===== config.mk =====
export PLATFORM = ihp-sg13g2
export DESIGN_NAME = imem_boot_ctrl
export DESIGN_NICKNAME = d
export VERILOG_FILES = /design/src/rtl/imem_boot_ctrl_pkg.sv /design/src/rtl/boot_word_asm.sv /design/src/rtl/imem_boot_ctrl.sv
export SDC_FILE = /design/constraint.sdc
export NUM_CORES = 1
export LEC_CHECK = 0
export CELL_PAD_IN_SITES_DETAIL_PLACEMENT = 2
export CELL_PAD_IN_SITES_GLOBAL_PLACEMENT = 2
export CORE_UTILIZATION = 43
export CTS_CLUSTER_SIZE = 5
export DETAILED_ROUTE_END_ITERATION = 12
export DONT_BUFFER_PORTS = 1
export PLACE_DENSITY = 0.89
export SLEW_MARGIN = 20
export SYNTH_ARGS = -nofsm -noshare
export SYNTH_HDL_FRONTEND = slang
export SYNTH_HIERARCHICAL = 1
export SYNTH_SLANG_ARGS = --single-unit
export TNS_END_PERCENT = 50

===== constraint.sdc =====
create_clock -name clk -period 1.48 [get_ports clk]
set_input_delay 0.074 -clock clk [delete_from_list [all_inputs] [get_ports clk]]
set_output_delay 0.074 -clock clk [all_outputs]
set_load 0.02 [all_outputs]

===== src/rtl/imem_boot_ctrl_pkg.sv =====
// rtl/imem_boot_ctrl_pkg.sv - shared state encodings and sizing helpers for the imem boot loader
package imem_boot_ctrl_pkg;

    typedef logic [2:0] state_t;

    localparam state_t ST_HDR0  = 3'd0;
    localparam state_t ST_HDR1  = 3'd1;
    localparam state_t ST_DATA  = 3'd2;
    localparam state_t ST_WRITE = 3'd3;
    localparam state_t ST_DONE  = 3'd4;
    localparam state_t ST_ERR   = 3'd5;

    localparam int WORD_BYTES = 4;
    localparam int BCNT_W     = $clog2(WORD_BYTES);

    function automatic int depth_words(input int addr_w);
        return 1 << addr_w;
    endfunction

endpackage


===== src/rtl/boot_word_asm.sv =====
// rtl/boot_word_asm.sv - packs four stream bytes into one little-endian 32-bit word
//
// Ports:
//   clk, rst     clock, asynchronous active-low reset
//   clr          synchronous restart of the byte counter and shift register
//   push         accept rx_byte this cycle
//   rx_byte      incoming stream byte
//   word         word as it stands once rx_byte is included (valid when word_full & push)
//   word_full    the byte being pushed is the fourth of the word
module boot_word_asm
    import imem_boot_ctrl_pkg::*;
(
    input  logic        clk,
    input  logic        rst,
    input  logic        clr,
    input  logic        push,
    input  logic [7:0]  rx_byte,
    output logic [31:0] word,
    output logic        word_full
);

    logic [BCNT_W-1:0] cnt;
    logic [23:0]       sreg;

    // Only the three earlier bytes are stored; the fourth is taken straight
    // from the input so the top can latch the complete word on that edge.
    assign word      = {rx_byte, sreg};
    assign word_full = (cnt == BCNT_W'(WORD_BYTES - 1));

    always_ff @(posedge clk or negedge rst) begin
        if (!rst) begin
            cnt  <= '0;
            sreg <= '0;
        end else if (clr) begin
            cnt  <= '0;
            sreg <= '0;
        end else if (push) begin
            cnt  <= cnt + 1'b1;
            sreg <= {rx_byte, sreg[23:8]};
        end
    end

endmodule


===== src/rtl/imem_boot_ctrl.sv =====
// rtl/imem_boot_ctrl.sv - loads a byte-stream program image into imem, then releases the core
//
// Ports:
//   clk, rst                 clock, asynchronous active-low reset
//   rx_valid/rx_data/rx_ready byte stream in; transfer on rx_valid & rx_ready
//   reboot                   restart pulse, honoured in DONE or ERR only
//   imem_we/imem_addr/imem_wdata  one-cycle instruction memory write
//   core_rst                 active-low core reset (1 = core running)
//   boot_done, boot_err      status levels
module imem_boot_ctrl
    import imem_boot_ctrl_pkg::*;
#(
    parameter int ADDR_W = 8,
    parameter int CNT_W  = 16
) (
    input  logic              clk,
    input  logic              rst,
    input  logic              rx_valid,
    input  logic [7:0]        rx_data,
    output logic              rx_ready,
    input  logic              reboot,
    output logic              imem_we,
    output logic [ADDR_W-1:0] imem_addr,
    output logic [31:0]       imem_wdata,
    output logic              core_rst,
    output logic              boot_done,
    output logic              boot_err
);

    localparam logic [CNT_W-1:0] DEPTH_N = CNT_W'(depth_words(ADDR_W));

    state_t            state;
    logic [7:0]        n_lo;
    logic [CNT_W-1:0]  n_cnt;
    logic [ADDR_W:0]   index;    // one extra bit so index can reach DEPTH

    logic              transfer;
    logic              restart;
    logic [CNT_W-1:0]  n_hdr;
    logic [CNT_W-1:0]  index_inc;
    logic [31:0]       asm_word;
    logic              asm_full;

    // State resets to HDR0, so rx_ready is gated by rst to stay low during reset.
    assign rx_ready  = rst && (state == ST_HDR0 || state == ST_HDR1 || state == ST_DATA);
    assign transfer  = rx_valid && rx_ready;
    assign restart   = reboot && (state == ST_DONE || state == ST_ERR);
    assign n_hdr     = CNT_W'({rx_data, n_lo});
    assign index_inc = CNT_W'(index) + CNT_W'(1);

    boot_word_asm u_word_asm (
        .clk       (clk),
        .rst       (rst),
        .clr       (restart),
        .push      (transfer && state == ST_DATA),
        .rx_byte   (rx_data),
        .word      (asm_word),
        .word_full (asm_full)
    );

    always_ff @(posedge clk or negedge rst) begin
        if (!rst) begin
            state      <= ST_HDR0;
            n_lo       <= '0;
            n_cnt      <= '0;
            index      <= '0;
            imem_we    <= 1'b0;
            imem_addr  <= '0;
            imem_wdata <= '0;
            core_rst   <= 1'b0;
            boot_done  <= 1'b0;
            boot_err   <= 1'b0;
        end else begin
            imem_we <= 1'b0;
            case (state)
                ST_HDR0: begin
                    if (transfer) begin
                        n_lo  <= rx_data;
                        state <= ST_HDR1;
                    end
                end
                ST_HDR1: begin
                    if (transfer) begin
                        n_cnt <= n_hdr;
                        if (n_hdr == '0) begin
                            state     <= ST_DONE;
                            core_rst  <= 1'b1;
                            boot_done <= 1'b1;
                        end else if (n_hdr > DEPTH_N) begin
                            state    <= ST_ERR;
                            boot_err <= 1'b1;
                        end else begin
                            state <= ST_DATA;
                        end
                    end
                end
                ST_DATA: begin
                    if (transfer && asm_full) begin
                        state      <= ST_WRITE;
                        imem_we    <= 1'b1;
                        imem_addr  <= index[ADDR_W-1:0];
                        imem_wdata <= asm_word;
                    end
                end
                ST_WRITE: begin
                    index <= index + 1'b1;
                    if (index_inc == n_cnt) begin
                        state     <= ST_DONE;
                        core_rst  <= 1'b1;
                        boot_done <= 1'b1;
                    end else begin
                        state <= ST_DATA;
                    end
                end
                ST_DONE, ST_ERR: begin
                    if (restart) begin
                        state     <= ST_HDR0;
                        index     <= '0;
                        core_rst  <= 1'b0;
                        boot_done <= 1'b0;
                        boot_err  <= 1'b0;
                    end
                end
                default: state <= ST_HDR0;
            endcase
        end
    end

endmodule


==> impl_metrics.csv <==
group,metric,value,unit
outcome,status,"finished with violations",
outcome,violations,"max-fanout violations",
synth,yosysSeqAreaShare,59.2,%
drt,drt_wl_total,17.1,mm
drt,ant_nets,0,
power,p_per_area,806,mW/mm²
power,cellLeakagePower,697,nW
clock_network,ctsRootBufferMaster,"buf_8",
setup_path,criticalPathCategory,"register to register",
grt,antenna_found_initial,0,
placed_design,dp.cells,408,
timing,fin_crit_sh,92.6,%
drt,via_count,3136,
drt,via_per_inst,7.00,
floorplanning,core_area,0.0198,mm²
grt,grt_max_degree,109,
synth,yosysUniqueCellTypes,32,
timing,final-hold-violation-count,0,
timing,setup_tns,0,ns
synth,syn_nets,421,
timing,drv_fanout,3,
placed_design,dpl.hpwl,11.0,mm
cells_and_area,stdcell_count,448,
clock_network,numCtsBuffers,17,
clock_network,tritoncts,"built",
drt,drt_iter0_drc,167,
cells_and_area,regArea,0.00515,mm²
floorplanning,taps,0,
floorplanning,ios,57,
placed_design,portBuffers,0,
clock_network,htreeDepth,4,
cells_and_area,finalInstanceArea,0.00963,mm²
cells_and_area,drive_gt1_share,9.60,%
floorplanning,die_area,0.0314,mm²
synth,syn_avg_cell_area,21.2,µm²
cells_and_area,final_nets,455,
drt,drc,0,
synth,synth_top_area_cell,"dfrbpq_1",
synth,synth-seq-cells,105,
placed_design,dp_slack,0.0777,ns
clock_network,clk_pin_slew,0.03,ns
cells_and_area,multi_input_area,0.00312,mm²
timing,finalWorstSetupSlack,0.110,ns
cells_and_area,antennaDiodeCount,0,
placed_design,post_dp_cell_area,0.00853,mm²
drt,wl_per_cell,38.2,µm
clock_network,cts_sinks,105,
timing,fin_crit,1.37,ns
synth,synth.top_cell.area_share,59.2,%
setup_path,required,1.64,ns
setup_path,crit_fanout,7,
timing,relSlewSlack,85.1,%
clock_network,worstSkewPairLatency,0.30,ns
placed_design,routabilityCongestion,0.512,
floorplanning,die_h,177,µm
timing,fin_skew,0.0195,ns
synth,synthTopCellsByArea,"dfrbpq_1 (59%), mux2_1 (14%), nand2_1 (3.5%)",
cells_and_area,syn2layout_area_growth,10.8,%
timing,grt_setup_unrepaired,"no",
floorplanning,start_util,43.9,%
grt,grt_pass1_vias,3426,
setup_path,worst-r2r-setup-slack,0.11,ns
setup_path,critPathCaptureType,"register",
timing,tightest_slew,0.374,ns
setup_path,worst_setup_path_start_kind,"register",
power,vdd_ir_drop_max,10.4,mV
cells_and_area,fill_cells,1147,
timing,setup-violations-final,0,
job,cap_violations,0,
synth,syn_area,0.00869,mm²
grt,overflow,0,
timing,fmax,730,MHz
synth,synth_cells,409,
grt,grt_usage,7.24,%
timing,slew_violations,0,
floorplanning,fp.dieW,177,µm
floorplanning,rows,37,
synth,yosysWarnings,4,
setup_path,cp.arrival,1.53,ns
clock_network,clockBufferDepth,2,
grt,grt_pass1_wl,25.3,mm
worst_hold_path,hold_path_class,"input port to asynchronous set/reset pin",
timing,hold_ws,0.00246,ns
drt,first_pass_iters,4,
==> metal layers <==
metal	track usage, %	vias to the layer above	wire (µm)	share of wire, %
Metal1	-	1559	-	-
Metal3	10.3	32	6900	40
Metal5	0	-	3	0.018
Metal4	0.0144	2	126	0.74
Metal2	19.6	1543	10100	59
==> cell usage after synthesis, drive strengths merged <==
cell type	count
buf	32
or2	4
mux2	67
nor3	5
nand3b	1
nand2b	27
xnor2	7
nand2	43
a21o	5
a21oi	30
and3	3
or4	1
a221oi	2
and2	7
o21ai	18
nand3	7
nor2	15
dfrbpq	105
or3	1
nor2b	5
nand4	3
xor2	6
nor4	8
inv	4
and4	3
==> worst paths after layout <==
kind,startpoint,end,depth (start not counted)
worst max-delay path,index[3]$_DFFE_PN0P_,state[1]$_DFFE_PN0P_,7
worst min-delay path,rst,u_word_asm/sreg[21]$_DFFE_PN0P_,1
worst max register to register,index[3]$_DFFE_PN0P_,state[1]$_DFFE_PN0P_,7
worst min register to register,u_word_asm/sreg[12]$_DFFE_PN0P_,u_word_asm/sreg[4]$_DFFE_PN0P_,2
max in group asynchronous,rst,u_word_asm/cnt[1]$_DFFE_PN0P_,2
min in group clk,rx_data[0],state[2]$_DFFE_PN0P_,3
==> cells in the final DEF (no fill, tap or decap), types with 4 or more instances in the layout <==
cell           netlist  layout
dfrbpq_1           105     102
mux2_1              67      67
nand2_1             42      41
a21oi_1             30      30
nand2b_1            27      27
buf_1               18      24
o21ai_1             18      18
buf_16               2      18
nor2_1              14      13
inv_1                4      11
buf_2                4      10
nor4_1               8       8
dlygate4sd3_1        0       8
and2_1               7       7
xnor2_1              7       7
nand3_1              7       7
xor2_1               6       6
a21o_1               5       5
nor2b_1              5       4
nor3_1               5       4
or2_1                4       4
==> per-stage QoR <==
| step | utilization [%] | power (mW) |
|---|---|---|
| final | 48.6 | 7.76 |
| after detailed placement | 43.1 | 5.20 |
| after floorplan | - | 5.02 |
| after global routing | 48.6 | 8.00 |
| after CTS | 47.8 | 7.74 |
| after global placement | 43.1 | 5.14 |
==> final cells by class <==
type	count	area share [%]
Timing Repair Buffer	47	5.69
Multi-Input combinational cell	268	32.4
Clock buffer	17	7.78
Sequential cell	105	53.5
Clock inverter	7	0.396
Inverter	4	0.226
==> cell families after synthesis <==
family	count (synthesis)	share of synthesized area [%]
buf+inv	36	5.08
flops	105	59.2
simple gates	133	13.5
mux	67	14.0
compound gates	55	6.08
xor+xnor	13	2.17
==> power by group <==
| part | switching [mW] | internal, mW |
|---|---|---|
| registers | 0.206 | 4.34 |
| logic | 0.356 | 0.391 |
| clock network | 0.840 | 1.63 |
| total | 1.40 | 6.36 |
==> registers in the layout, indices dropped and copies added (netlist names), 2 cells and up <==
| name | flops |
|---|---|
| u_word_asm/sreg | 24 |
| n_lo | 8 |
| state | 3 |
| imem_wdata | 32 |
| n_cnt | 16 |
| imem_addr | 8 |
| index | 9 |
| u_word_asm/cnt | 2 |
==> worst max-delay path, cell delays in order (launching register included) <==
cell,delay [ns]
dfrbpq_2,0.23
and4_2,0.27
buf_1,0.15
a21oi_1,0.09
nor4_1,0.18
o21ai_1,0.11
and3_1,0.10
a221oi_1,0.11
==> what timing repair did <==
action                                  in CTS  in global routing
endpoints found under the setup margin      21                 44
hold endpoints to repair                   138                 71
pin swaps                                    0                  3
hold buffers                                 8                  2
setup buffers                                0                  6
resized for setup                            2                 14
gates cloned                                 0                  0
No activity file was read; power rests on OpenSTA's default activity.
